### src/rtl/clk_src_pkg.sv
// Shared types and defaults for the dual-source clock mux switch controller.
package clk_src_pkg;

  typedef enum logic [1:0] {
    STABLE   = 2'd0,
    GATE_OFF = 2'd1,
    SWITCH   = 2'd2,
    SETTLE   = 2'd3
  } sw_state_e;

  localparam logic SRC0 = 1'b0;  // single-ended aggregate buffer path
  localparam logic SRC1 = 1'b1;  // differential 125M buffer path

  localparam int NUM_SRC        = 2;
  localparam int DEF_GATE_CYC   = 4;
  localparam int DEF_SETTLE_CYC = 8;
  localparam int DEF_HB_TIMEOUT = 64;

  function automatic int max3(input int a, input int b, input int c);
    int m;
    m = (a > b) ? a : b;
    return (m > c) ? m : c;
  endfunction

endpackage

### src/rtl/clk_hb_monitor.sv
// Heartbeat watchdog for one clock source: synchronizes a toggle heartbeat and
// flags the source dead after HB_TIMEOUT cycles without an edge.
module clk_hb_monitor
  import clk_src_pkg::*;
#(
  parameter int HB_TIMEOUT = DEF_HB_TIMEOUT,
  parameter int CNT_W      = $clog2(HB_TIMEOUT + 1)
) (
  input  logic clk,
  input  logic rst_n,
  input  logic hb,
  output logic alive
);

  localparam logic [CNT_W-1:0] AGE_MAX = CNT_W'(HB_TIMEOUT);
  localparam logic [CNT_W-1:0] AGE_ONE = CNT_W'(1);

  logic [2:0]       sync_q;
  logic             hb_edge;
  logic [CNT_W-1:0] age;

  // [0],[1] form the synchronizer; [2] is the history flop for edge detect.
  assign hb_edge = sync_q[1] ^ sync_q[2];

  always_ff @(posedge clk) begin
    if (!rst_n) begin
      sync_q <= '0;
      age    <= AGE_MAX;
    end else begin
      sync_q <= {sync_q[1:0], hb};
      if (hb_edge)
        age <= '0;
      else if (age < AGE_MAX)
        age <= age + AGE_ONE;
    end
  end

  assign alive = (age < AGE_MAX);

endmodule

### src/rtl/clk_src_switch_ctrl.sv
// Glitch-free switchover sequencer for the dual-source clock mux (gate off, flip sel, settle, gate on).
// Optional build macro CLK_SRC_AUTO_FAILOVER_EN: switch away from a dead active source automatically.
module clk_src_switch_ctrl
  import clk_src_pkg::*;
#(
  parameter int GATE_CYC   = DEF_GATE_CYC,
  parameter int SETTLE_CYC = DEF_SETTLE_CYC,
  parameter int HB_TIMEOUT = DEF_HB_TIMEOUT,
  parameter int CNT_W      = $clog2(max3(GATE_CYC, SETTLE_CYC, HB_TIMEOUT) + 1)
) (
  input  logic               clk,
  input  logic               rst_n,
  input  logic               req_sel,
  input  logic               hb0,
  input  logic               hb1,
  output logic               sel,
  output logic               gate_en,
  output logic               busy,
  output logic               switch_done,
  output logic               req_rej,
  output logic [NUM_SRC-1:0] alive,
  output logic               fault
);

  localparam logic [CNT_W-1:0] GATE_LAST   = CNT_W'(GATE_CYC - 1);
  localparam logic [CNT_W-1:0] SETTLE_LAST = CNT_W'(SETTLE_CYC - 1);
  localparam logic [CNT_W-1:0] CNT_ONE     = CNT_W'(1);

  sw_state_e        state, state_nxt;
  logic [CNT_W-1:0] cnt, cnt_nxt;
  logic             boot, rej_done, fo_hold;
  logic             req_mismatch, req_trig, fo_trig, trig, rej_fire, enter_stable;
  logic             sel_nxt, gate_en_nxt, busy_nxt, done_nxt;

  clk_hb_monitor #(
    .HB_TIMEOUT (HB_TIMEOUT),
    .CNT_W      (CNT_W)
  ) u_hb_mon [NUM_SRC-1:0] (
    .clk   (clk),
    .rst_n (rst_n),
    .hb    ({hb1, hb0}),
    .alive (alive)
  );

  assign req_mismatch = (req_sel != sel);
  assign req_trig     = (state == STABLE) && req_mismatch && alive[req_sel];
  assign rej_fire     = (state == STABLE) && req_mismatch && !alive[req_sel]
                        && !rej_done && !fo_hold;
  assign trig         = req_trig || fo_trig;
  assign enter_stable = (state != STABLE) && (state_nxt == STABLE);

  // Suppressed during the post-reset settle so heartbeats have time to show up.
  assign fault = !alive[sel] && !alive[~sel] && !boot;

`ifdef CLK_SRC_AUTO_FAILOVER_EN
  assign fo_trig = (state == STABLE) && !alive[sel] && alive[~sel];

  // After a failover, a stale req_sel pointing at the dead source is not rejected;
  // it stays quiet until software agrees with the new sel or the old source revives.
  always_ff @(posedge clk) begin
    if (!rst_n)
      fo_hold <= 1'b0;
    else if (fo_trig && !req_trig)
      fo_hold <= 1'b1;
    else if ((state == STABLE) && (!req_mismatch || alive[req_sel]))
      fo_hold <= 1'b0;
  end
`else
  assign fo_trig = 1'b0;
  assign fo_hold = 1'b0;
`endif

  always_ff @(posedge clk) begin
    if (!rst_n) begin
      state       <= SETTLE;
      cnt         <= '0;
      sel         <= SRC0;
      gate_en     <= 1'b0;
      busy        <= 1'b1;
      switch_done <= 1'b0;
      req_rej     <= 1'b0;
      boot        <= 1'b1;
      rej_done    <= 1'b0;
    end else begin
      state       <= state_nxt;
      cnt         <= cnt_nxt;
      sel         <= sel_nxt;
      gate_en     <= gate_en_nxt;
      busy        <= busy_nxt;
      switch_done <= done_nxt;
      req_rej     <= rej_fire;
      if (enter_stable)
        boot <= 1'b0;
      if (!req_mismatch)
        rej_done <= 1'b0;
      else if (rej_fire)
        rej_done <= 1'b1;
    end
  end

  // The SWITCH cycle already has the new sel with the gate closed, so it counts
  // as the first settle cycle.
  always_comb begin
    state_nxt = state;
    cnt_nxt   = cnt;
    case (state)
      STABLE: begin
        if (trig) begin
          state_nxt = GATE_OFF;
          cnt_nxt   = '0;
        end
      end
      GATE_OFF: begin
        if (cnt >= GATE_LAST)
          state_nxt = SWITCH;
        else
          cnt_nxt = cnt + CNT_ONE;
      end
      SWITCH: begin
        state_nxt = (SETTLE_CYC > 1) ? SETTLE : STABLE;
        cnt_nxt   = CNT_ONE;
      end
      SETTLE: begin
        if (cnt >= SETTLE_LAST)
          state_nxt = STABLE;
        else
          cnt_nxt = cnt + CNT_ONE;
      end
      default: begin
        state_nxt = SETTLE;
        cnt_nxt   = '0;
      end
    endcase
  end

  // Outputs are decoded from the next state and registered so gate_en never glitches.
  always_comb begin
    gate_en_nxt = (state_nxt == STABLE);
    busy_nxt    = (state_nxt != STABLE);
    sel_nxt     = sel ^ ((state == GATE_OFF) && (state_nxt == SWITCH));
    done_nxt    = enter_stable && !boot;
  end

endmodule

### config.mk
export PLATFORM = asap7
export DESIGN_NAME = clk_src_switch_ctrl
export DESIGN_NICKNAME = d
export VERILOG_FILES = /design/src/rtl/clk_src_pkg.sv /design/src/rtl/clk_hb_monitor.sv /design/src/rtl/clk_src_switch_ctrl.sv
export SDC_FILE = /design/constraint.sdc
export NUM_CORES = 1
export LEC_CHECK = 0
export BUFFER_PORTS_ARGS = -buffer_cell BUFx2_ASAP7_75t_R
export CAP_MARGIN = 0
export CORE_MARGIN = 1
export CORE_UTILIZATION = 53
export CORNER = TC
export CTS_CLUSTER_DIAMETER = 25
export CTS_CLUSTER_SIZE = 30
export DETAILED_ROUTE_END_ITERATION = 10
export GPL_ROUTABILITY_DRIVEN = 1
export PLACE_DENSITY = 0.85
export SYNTH_ARGS = -nofsm -noshare
export SYNTH_HDL_FRONTEND = slang
export SYNTH_SLANG_ARGS = --single-unit
### constraint.sdc
# times in ps, capacitances in fF
create_clock -name clk -period 240 [get_ports clk]
set_input_delay 12 -clock clk [delete_from_list [all_inputs] [get_ports clk]]
set_output_delay 12 -clock clk [all_outputs]
set_load 5 [all_outputs]
==> out/results.txt, run 1 <==
status -> complete, no violations
Async SR Flop Fraction -> 0%
FF-to-FF setup slack -> 20 ps
Synth Instances -> 151
Worst setup startpoint -> sel
Hold Path Stages -> 4
I/O Buffers -> 12
most common cell in the netlist -> DFFHQNx1
final setup fails -> 0
Clock Tree Buf Depth -> 2
Clock Pin Slew Worst Setup and Hold Paths -> 30 ps
htree depth -> 2
row cnt -> 23
Ys Warns -> 1
largest net degree at the start of global routing -> 22
count of pins over their slew limit -> 0
net count after synthesis -> 156
root buffer cell -> BUFx2
RSZ-0062 raised after global routing -> false
drt total wl -> 321 um
Clock Latency Late Sink -> 52 ps
hold violation count in the final report -> 0
Commonest cells post-synth -> 36 x DFFHQNx1, 16 x AND3x1, 15 x INVx1, 10 x AND2x2, 9 x OAI21x1
Synth area leaders -> DFFHQNx1 48%, AND3x1 6.5%, OAI21x1 4.8%, AND2x2 4.0%, INVx1 3.0%
Hold Path End -> u_hb_mon[1].sync_q[0]
worst setup skew after layout -> 5.12 ps
Placement Setup Slack -> 22.4 ps
Lkg Pwr -> 22.1 nW
DRT M2 WL -> 119 um
share of cells above drive strength 1 -> 37.3%
drt via density -> 6.17
M4 Wirelength -> 25 um
DPL Wire Length -> 240 um
Initial Utilization -> 55.3%
first-pass GRT wire length -> 547 um
Die Ht -> 8.40 um
Vias -> 1375
Tmin final -> 220 ps
CTS resizes -> 0
cts bufs inserted -> 5
Worst Hold Class -> input port to register
WP data required -> 281 ps
GRT Total Usage -> 6.30%
Placed Cells incl. Taps -> 211
Hold WS -> 9.16 ps
top cell type's share of synthesized area -> 48.4%
main flop type after synthesis -> DFFHQNx1
DIE WIDTH -> 8.40 um
power per cell area -> 12200 mW/mm^2
CP startpoint kind -> register
r2r worst-path depth -> 4
final std cells w/o fill -> 223
worst vdd ir -> 3.56 mV
CP max FO -> 5
endpoint class of the critical path -> register
library cells used by synthesis -> 28
min-delay src -> hb1
Seq/Total Area, Yosys -> 48.4%
DR WL M3 -> 167 um
Nets -> 182
GP Congestion -> 0.495
DRC errors left -> 0
Final WS setup -> 20.1 ps
Yosys top cell by area -> DFFHQNx1
f_max -> 4.55 GHz
DR iter-0 viols -> 13
Max-slew headroom -> 74.3%
Slew @ Worst Pin -> 82.2 ps
critical path data arrival time -> 261 ps
Die ar. -> 70.5 sq um
max_cap viols -> 0
vias in the first global route -> 1330
CTS tree -> done
Final ANT Viol Nets -> 0
Syn Area/Cell -> 0.144 sq um
clock sinks -> 36
synthesized area -> 21.7 sq um
Routed WL per cell -> 1.44 um
IO Pins -> 13
period utilization -> 91.6%
Syn-to-layout area delta -> 15.7%
Overflow after GRT -> 0
reg2reg end -> cnt[2]
critical setup path kind -> register to register
Initial DRT Pass Iterations -> 2
#FFs+latches synth -> 36
Post-Route Setup TNS -> 0 ps
Critical R2R Launch -> sel
core area -> 39.2 sq um
diode count -> 0
==> worst max path at each step <==
stage,depth (start not counted),endpoint
6_report,4,cnt[2]
5_1_grt,4,cnt[2]
4_1_cts,4,cnt[2]
3_5_place_dp,4,cnt[2]
3_3_place_gp,4,cnt[2]
2_1_floorplan,4,u_hb_mon[1].age[4]
==> sequential cells by signal, indices dropped and copies added, names as in the netlist <==
signal	count
busy	1
req_rej	1
u_hb_mon.sync_q	6
rej_done	1
state	2
boot	1
switch_done	1
cnt	7
gate_en	1
u_hb_mon.age	14
sel	1
==> report_power, final <==
part | switching, mW | internal (mW)
logic | 0.0159 | 0.0155
clock network | 0.0547 | 0.0364
registers | 0.00272 | 0.181
total | 0.0733 | 0.233
==> metal layers <==
layer  up-vias  GRT usage [%]  part of all wire (%)
M1         564              -                     -
M2         736           11.9                    37
M3          63           13.4                    52
M4          12           3.06                   7.8
M5           0           2.39                   2.8
M6           0              0                     0
M7           -              0                     0
==> cell families after synthesis <==
group | after synthesis | synth area share (%)
simple gates | 52 | 22.4
xor+xnor | 6 | 4.44
buf+inv | 24 | 5.85
compound gates | 33 | 18.9
flops | 36 | 48.4
==> through the flow <==
stage          power [mW]  utilization (%)  cell area (sq um)
2_1_floorplan       0.214                -               21.7
3_3_place_gp        0.220             61.5               24.1
3_5_place_dp        0.221             61.5               24.1
4_1_cts             0.307             64.0               25.1
5_1_grt             0.313             64.0               25.1
6_report            0.306             64.0               25.1
==> timing repair <==
item | in CTS | in global routing
setup buffers | 0 | 0
hold buffers | 5 | 0
hold endpoints to repair | 4 | 0
==> critical path: stages (launching register included) <==
cell,delay (ps)
DFFHQNx1,75
AND2x2,37
AO221x1,38
NAND2x1,25
OA211x2,34
==> area by class of cell <==
cell class	instances	area (sq um)
timing repair buffer	24	1.85
tap	46	1.34
clock buffer	7	0.598
sequential	36	10.5
inverter	19	0.889
multi-input combinational	91	9.93
fill	186	14.1
==> cell usage in the layout (no fill, tap or decap), drive strengths merged, types with 4 or more instances in the layout <==
| cell type | count |
|---|---|
| NAND2 | 7 |
| OR3 | 4 |
| AO21 | 7 |
| OAI21 | 9 |
| OA21 | 5 |
| DFFHQN | 36 |
| NOR2 | 5 |
| INV | 19 |
| AND3 | 16 |
| AND2 | 10 |
| BUF | 31 |
| XNOR2 | 4 |
Note: power is estimated with default switching activity, not from simulation.
==> inputs of run 2 (changes only) <==
--- a/config.mk
+++ b/config.mk
@@ -7,13 +7,14 @@
 export LEC_CHECK = 0
 export BUFFER_PORTS_ARGS = -buffer_cell BUFx2_ASAP7_75t_R
 export CAP_MARGIN = 0
-export CORE_MARGIN = 1
+export CORE_MARGIN = 1.5
 export CORE_UTILIZATION = 53
 export CORNER = TC
 export CTS_CLUSTER_DIAMETER = 25
 export CTS_CLUSTER_SIZE = 30
 export DETAILED_ROUTE_END_ITERATION = 10
 export GPL_ROUTABILITY_DRIVEN = 1
+export MAX_ROUTING_LAYER = M5
 export PLACE_DENSITY = 0.85
 export SYNTH_ARGS = -nofsm -noshare
 export SYNTH_HDL_FRONTEND = slang
==> run 2 against run 1 <==
  * Flip-flop and latch count unchanged
  * Count of clock-buffer cells in the layout unchanged
  * Die area rose by 25%
  * Global-route usage shrank 0.15 points
  * Via count fell by 1.8%
  * Routed wire length shrank 1.9%
  * Setup slack improved by 0.80 ps
  * Critical path type unchanged
  * Register-to-register slack hardly changed
  * First-iteration DRC count increased to 2.8 times the previous value
  * Highest routed layer unchanged
  * Critical endpoint is now cnt[1]
==> out/results.txt, run 2 (same netlist as run 1, synthesis figures left out) <==
Top reg by flops -> u_hb_mon.age
post-CTS setup buffer count -> 0
Nets -> 182
max reg flops -> 14
diode count -> 0
Lkg Pwr -> 22.9 nW
power per cell area -> 14000 mW/mm^2
Slew @ Worst Pin -> 80.6 ps
GP Congestion -> 0.523
most frequent cells in the layout -> 36 x DFFHQNx1, 22 x BUFx2, 16 x AND3x1, 15 x INVx1, 10 x AND2x2
RSZ-0062 raised after global routing -> false
clock sinks -> 36
Worst Hold Class -> input port to register
CP startpoint kind -> register
Area after DPL -> 24.1 sq um
Syn-to-layout area delta -> 17.9%
Worst path max stage delay -> 76 ps
core area -> 39.6 sq um
Placement Setup Slack -> 23.2 ps
Tmin final -> 219 ps
share of cells above drive strength 1 -> 37.6%
DRC errors left -> 0
htree depth -> 2
Overflow after GRT -> 0
Final WS setup -> 20.9 ps
Max-slew headroom -> 74.8%
root buffer cell -> BUFx2
largest net degree at the start of global routing -> 22
vias in the first global route -> 1275
post-route cell area -> 25.6 sq um
Initial DRT Pass Iterations -> 3
count of pins over their slew limit -> 0
WP data required -> 282 ps
largest registers -> u_hb_mon.age (14), cnt (7), u_hb_mon.sync_q (6)
Vias -> 1350
drt total wl -> 315 um
IO Pins -> 13
I/O Buffers -> 12
CTS tree -> done
CP max-delay cell -> DFFHQNx1
DR iter-0 viols -> 37
f_max -> 4.56 GHz
row cnt -> 23
max_cap viols -> 0
leading cell type in the layout, fill and taps excluded -> DFFHQNx1
CP max FO -> 6
DIE WIDTH -> 9.40 um
DPL Wire Length -> 243 um
Die ar. -> 88.3 sq um
Clock Tree Buf Depth -> 2
Initial Utilization -> 54.8%
Clock Latency Late Sink -> 53 ps
hold violation count in the final report -> 0
crit path cell chain -> INVx2 -> OA21x2 -> AND5x2 -> OA31x2
drt via density -> 6.03
final setup fails -> 0
Final ANT Viol Nets -> 0
CTS resizes -> 0
Routed WL per cell -> 1.41 um
first-pass GRT wire length -> 535 um
CTS Hold Bufs -> 5
critical path data arrival time -> 261 ps
Final Core Density -> 64.7%
Die Ht -> 9.40 um
worst vdd ir -> 5.33 mV
period utilization -> 91.3%
worst setup skew after layout -> 4.52 ps
status -> complete, no violations
# fillers -> 193
cts bufs inserted -> 5
Post-Route Setup TNS -> 0 ps
endpoint class of the critical path -> register
critical setup path kind -> register to register
GRT Total Usage -> 6.15%
Clock Pin Slew Worst Setup and Hold Paths -> 35 ps
==> run 2: changes by cell type in the layout (fill, tap and decap cells not counted) <==
cell    before  now
INVx3        0    1
BUFx4f       2    0
BUFx10       0    1
BUFx24       0    1
==> run 2: worst paths after layout <==
| check | start | to | slack [ps] | cells past startpoint |
|---|---|---|---|---|
| worst max-delay path | state[1] | cnt[1] | 21 | 4 |
| worst min-delay path | hb0 | u_hb_mon[0].sync_q[0] | 5 | 4 |
| worst max register to register | state[1] | cnt[1] | 21 | 4 |
| worst min register to register | u_hb_mon[1].sync_q[0] | u_hb_mon[1].sync_q[1] | 48 | 1 |
==> run 2: layout make-up <==
cell class / count / area [sq um] / share of cell area, %
clock buffer: 7 / 1.01 / 3.93
tap: 46 / 1.34 / 5.24
inverter: 19 / 0.889 / 3.48
sequential: 36 / 10.5 / 41.0
clock inverter: 1 / 0.0729 / 0.285
timing repair buffer: 24 / 1.85 / 7.24
multi-input combinational: 91 / 9.93 / 38.8
==> run 2: stage by stage <==
stage / total power [mW] / hold WS, ps / std cells
2_1_floorplan: 0.214 / 18.0 / 151
3_3_place_gp: 0.221 / 34.6 / 211
3_5_place_dp: 0.221 / 34.8 / 211
4_1_cts: 0.358 / 3.74 / 224
5_1_grt: 0.365 / 1.34 / 224
6_report: 0.358 / 5.25 / 224
==> run 2: metal layers <==
layer / global-route usage [%] / up-vias / wire length, um
M4: 2.08 / 7 / 20
M3: 9.36 / 51 / 153
M6: - / 0 / 0
M5: 1.63 / 0 / 5
M1: - / 565 / -
M2: 9.94 / 727 / 136
M7: - / - / 0
==> run 2: report_power, final <==
part           internal (mW)  switching (mW)  leakage, nW  total, mW
logic                 0.0155          0.0158         13.6     0.0313
clock network         0.0815          0.0613         1.44      0.143
registers              0.181         0.00259         7.91      0.183
==> run 2: critical path, delay by kind of cell, from the launching register on <==
| kind | cells | cell delay [ps] |
|---|---|---|
| flops | 1 | 76 |
| compound gates | 2 | 63 |
| simple gates | 1 | 43 |
| buf+inv | 1 | 25 |
==> inputs of run 3 (changes only) <==
==> constraint.sdc (replaced) <==
# times in ps, capacitances in fF
create_clock -name clk -period 180 [get_ports clk]
set_input_delay 9 -clock clk [delete_from_list [all_inputs] [get_ports clk]]
set_output_delay 9 -clock clk [all_outputs]
set_load 5 [all_outputs]
==> run 3 against run 2 <==
  * The flow now finishes with violations (setup timing)
  * Largest power group unchanged
  * Clock power down 14%
  * Sequential power increased by 34%
  * Flip-flop and latch count unchanged
  * Setup slack worse by 52 ps
  * Critical path type unchanged
  * Final cell count increased by 16%
  * Register-to-register slack lost 52 ps
  * Utilization is 7.6 points higher
  * First-iteration DRC count shrank 49%
  * Hold slack better by 2.1 ps
==> out/results.txt, run 3 (same netlist as run 1, synthesis figures left out) <==
status -> finished with violations
failing checks -> setup timing
Overflow after GRT -> 0
drt total wl -> 401 um
power per cell area -> 14800 mW/mm^2
period utilization -> 117%
max_cap viols -> 0
# fillers -> 179
r2r worst-path depth -> 4
CP startpoint kind -> register
DPL Wire Length -> 274 um
final std cells w/o fill -> 259
max reg flops -> 14
DR iter-0 viols -> 19
Area after DPL -> 25.5 sq um
largest net degree at the start of global routing -> 16
GP Congestion -> 0.518
Crit path max-delay family -> simple AND/OR/NAND/NOR gates
endpoint class of the critical path -> register
share of cells above drive strength 1 -> 48.8%
Placement Setup Slack -> -27.7 ps
Initial Utilization -> 54.8%
GRT Total Usage -> 7.68%
cts bufs inserted -> 5
Hold WS -> 7.36 ps
diode count -> 0
CP max-delay cell -> DFFHQNx1
vias in the first global route -> 1554
Nets -> 218
CP max FO -> 6
CTS tree -> done
Clock Latency Late Sink -> 52 ps
root buffer cell -> BUFx2
Buf/Inv on CP -> 0
critical setup path kind -> register to register
post-route cell area -> 28.6 sq um
clock sinks -> 36
FF-to-FF setup slack -> -31 ps
hold violation count in the final report -> 0
Tmin final -> 211 ps
I/O Buffers -> 12
f_max -> 4.73 GHz
Initial DRT Pass Iterations -> 4
RSZ-0062 raised after global routing -> true
Syn-to-layout area delta -> 31.9%
IO Pins -> 13
Final WS setup -> -31.5 ps
Routed WL per cell -> 1.55 um
worst setup skew after layout -> 4.45 ps
drt via density -> 6.15
Worst setup startpoint -> cnt[3]
CP Capture Point -> cnt[1]
Max-slew headroom -> 78.8%
DRC errors left -> 0
core area -> 39.6 sq um
Final Power -> 424 uW
Lkg Pwr -> 29.6 nW
Top reg by flops -> u_hb_mon.age
Slew @ Worst Pin -> 67.8 ps
final setup fails -> 27
critical path depth -> 4
htree depth -> 2
Placed Cells incl. Taps -> 227
Worst Hold Class -> input port to register
first-pass GRT wire length -> 655 um
Critical R2R Launch -> cnt[3]
Clock Pin Slew Worst Setup and Hold Paths -> 33 ps
reg2reg end -> cnt[1]
Die ar. -> 88.3 sq um
worst vdd ir -> 5.01 mV
Die Ht -> 9.40 um
Final ANT Viol Nets -> 0
WP data required -> 221 ps
DIE WIDTH -> 9.40 um
Clock Tree Buf Depth -> 2
most frequent cells in the layout -> 39 x BUFx3, 36 x DFFHQNx1, 21 x BUFx2, 16 x AND3x1, 14 x INVx1
crit path cell chain -> AND4x1 -> OA21x2 -> AND5x2 -> OA31x2
Worst path max stage delay -> 61 ps
largest registers -> u_hb_mon.age (14), cnt (7), u_hb_mon.sync_q (6)
critical path data arrival time -> 252 ps
Vias -> 1592
row cnt -> 23
leading cell type in the layout, fill and taps excluded -> BUFx3
count of pins over their slew limit -> 0
## run 3: per-stage QoR
stage / TNS [ps] / utilization, %
finish: -395 / 72.3
global route: -533 / 72.3
CTS: -330 / 71.0
detailed placement: -314 / 64.6
global placement: -238 / 64.6
floorplan: -402 / -
## run 3: report_power, final
part / switching, mW / leakage (nW) / internal, mW
clock network: 0.0743 / 0.614 / 0.0485
registers: 0.00340 / 7.91 / 0.241
logic: 0.0246 / 21.1 / 0.0315
total: 0.102 / 29.6 / 0.321
## run 3: worst min-delay path by stage
stage / cells after the start / to / start
floorplan: 1 / u_hb_mon[0].sync_q[0] / hb0
global placement: 2 / u_hb_mon[1].sync_q[0] / hb1
detailed placement: 2 / u_hb_mon[1].sync_q[0] / hb1
CTS: 3 / u_hb_mon[0].age[0] / rst_n
global route: 4 / rej_done / req_sel
finish: 3 / u_hb_mon[0].age[0] / rst_n
## run 3: timing repair
item / CTS / global route
hold buffers: 8 / 0
setup buffers: 12 / 6
pin swaps: 10 / 5
gates resized for setup: 10 / 6
endpoints found under the hold margin: 10 / 0
setup endpoints to repair: 29 / 30
## run 3: metal layers
layer / track usage (%) / up-vias / wire length, um
M5: 2.30 / 0 / 11
M7: - / - / 0
M6: - / 0 / 0
M1: - / 636 / -
M3: 13.3 / 79 / 221
M4: 2.41 / 12 / 29
M2: 10.5 / 865 / 138
## run 3: worst register-to-register path: stages, from the launching register on
cell      delay (ps)
DFFHQNx1          61
AND4x1            41
OA21x2            35
AND5x2            36
OA31x2            27
## run 3: cell type report
| cell class | instances | area, sq um | area share [%] |
|---|---|---|---|
| multi-input combinational | 91 | 9.94 | 34.8 |
| timing repair buffer | 60 | 5.31 | 18.6 |
| sequential | 36 | 10.5 | 36.7 |
| clock buffer | 7 | 0.598 | 2.09 |
| tap | 46 | 1.34 | 4.69 |
| inverter | 19 | 0.919 | 3.21 |
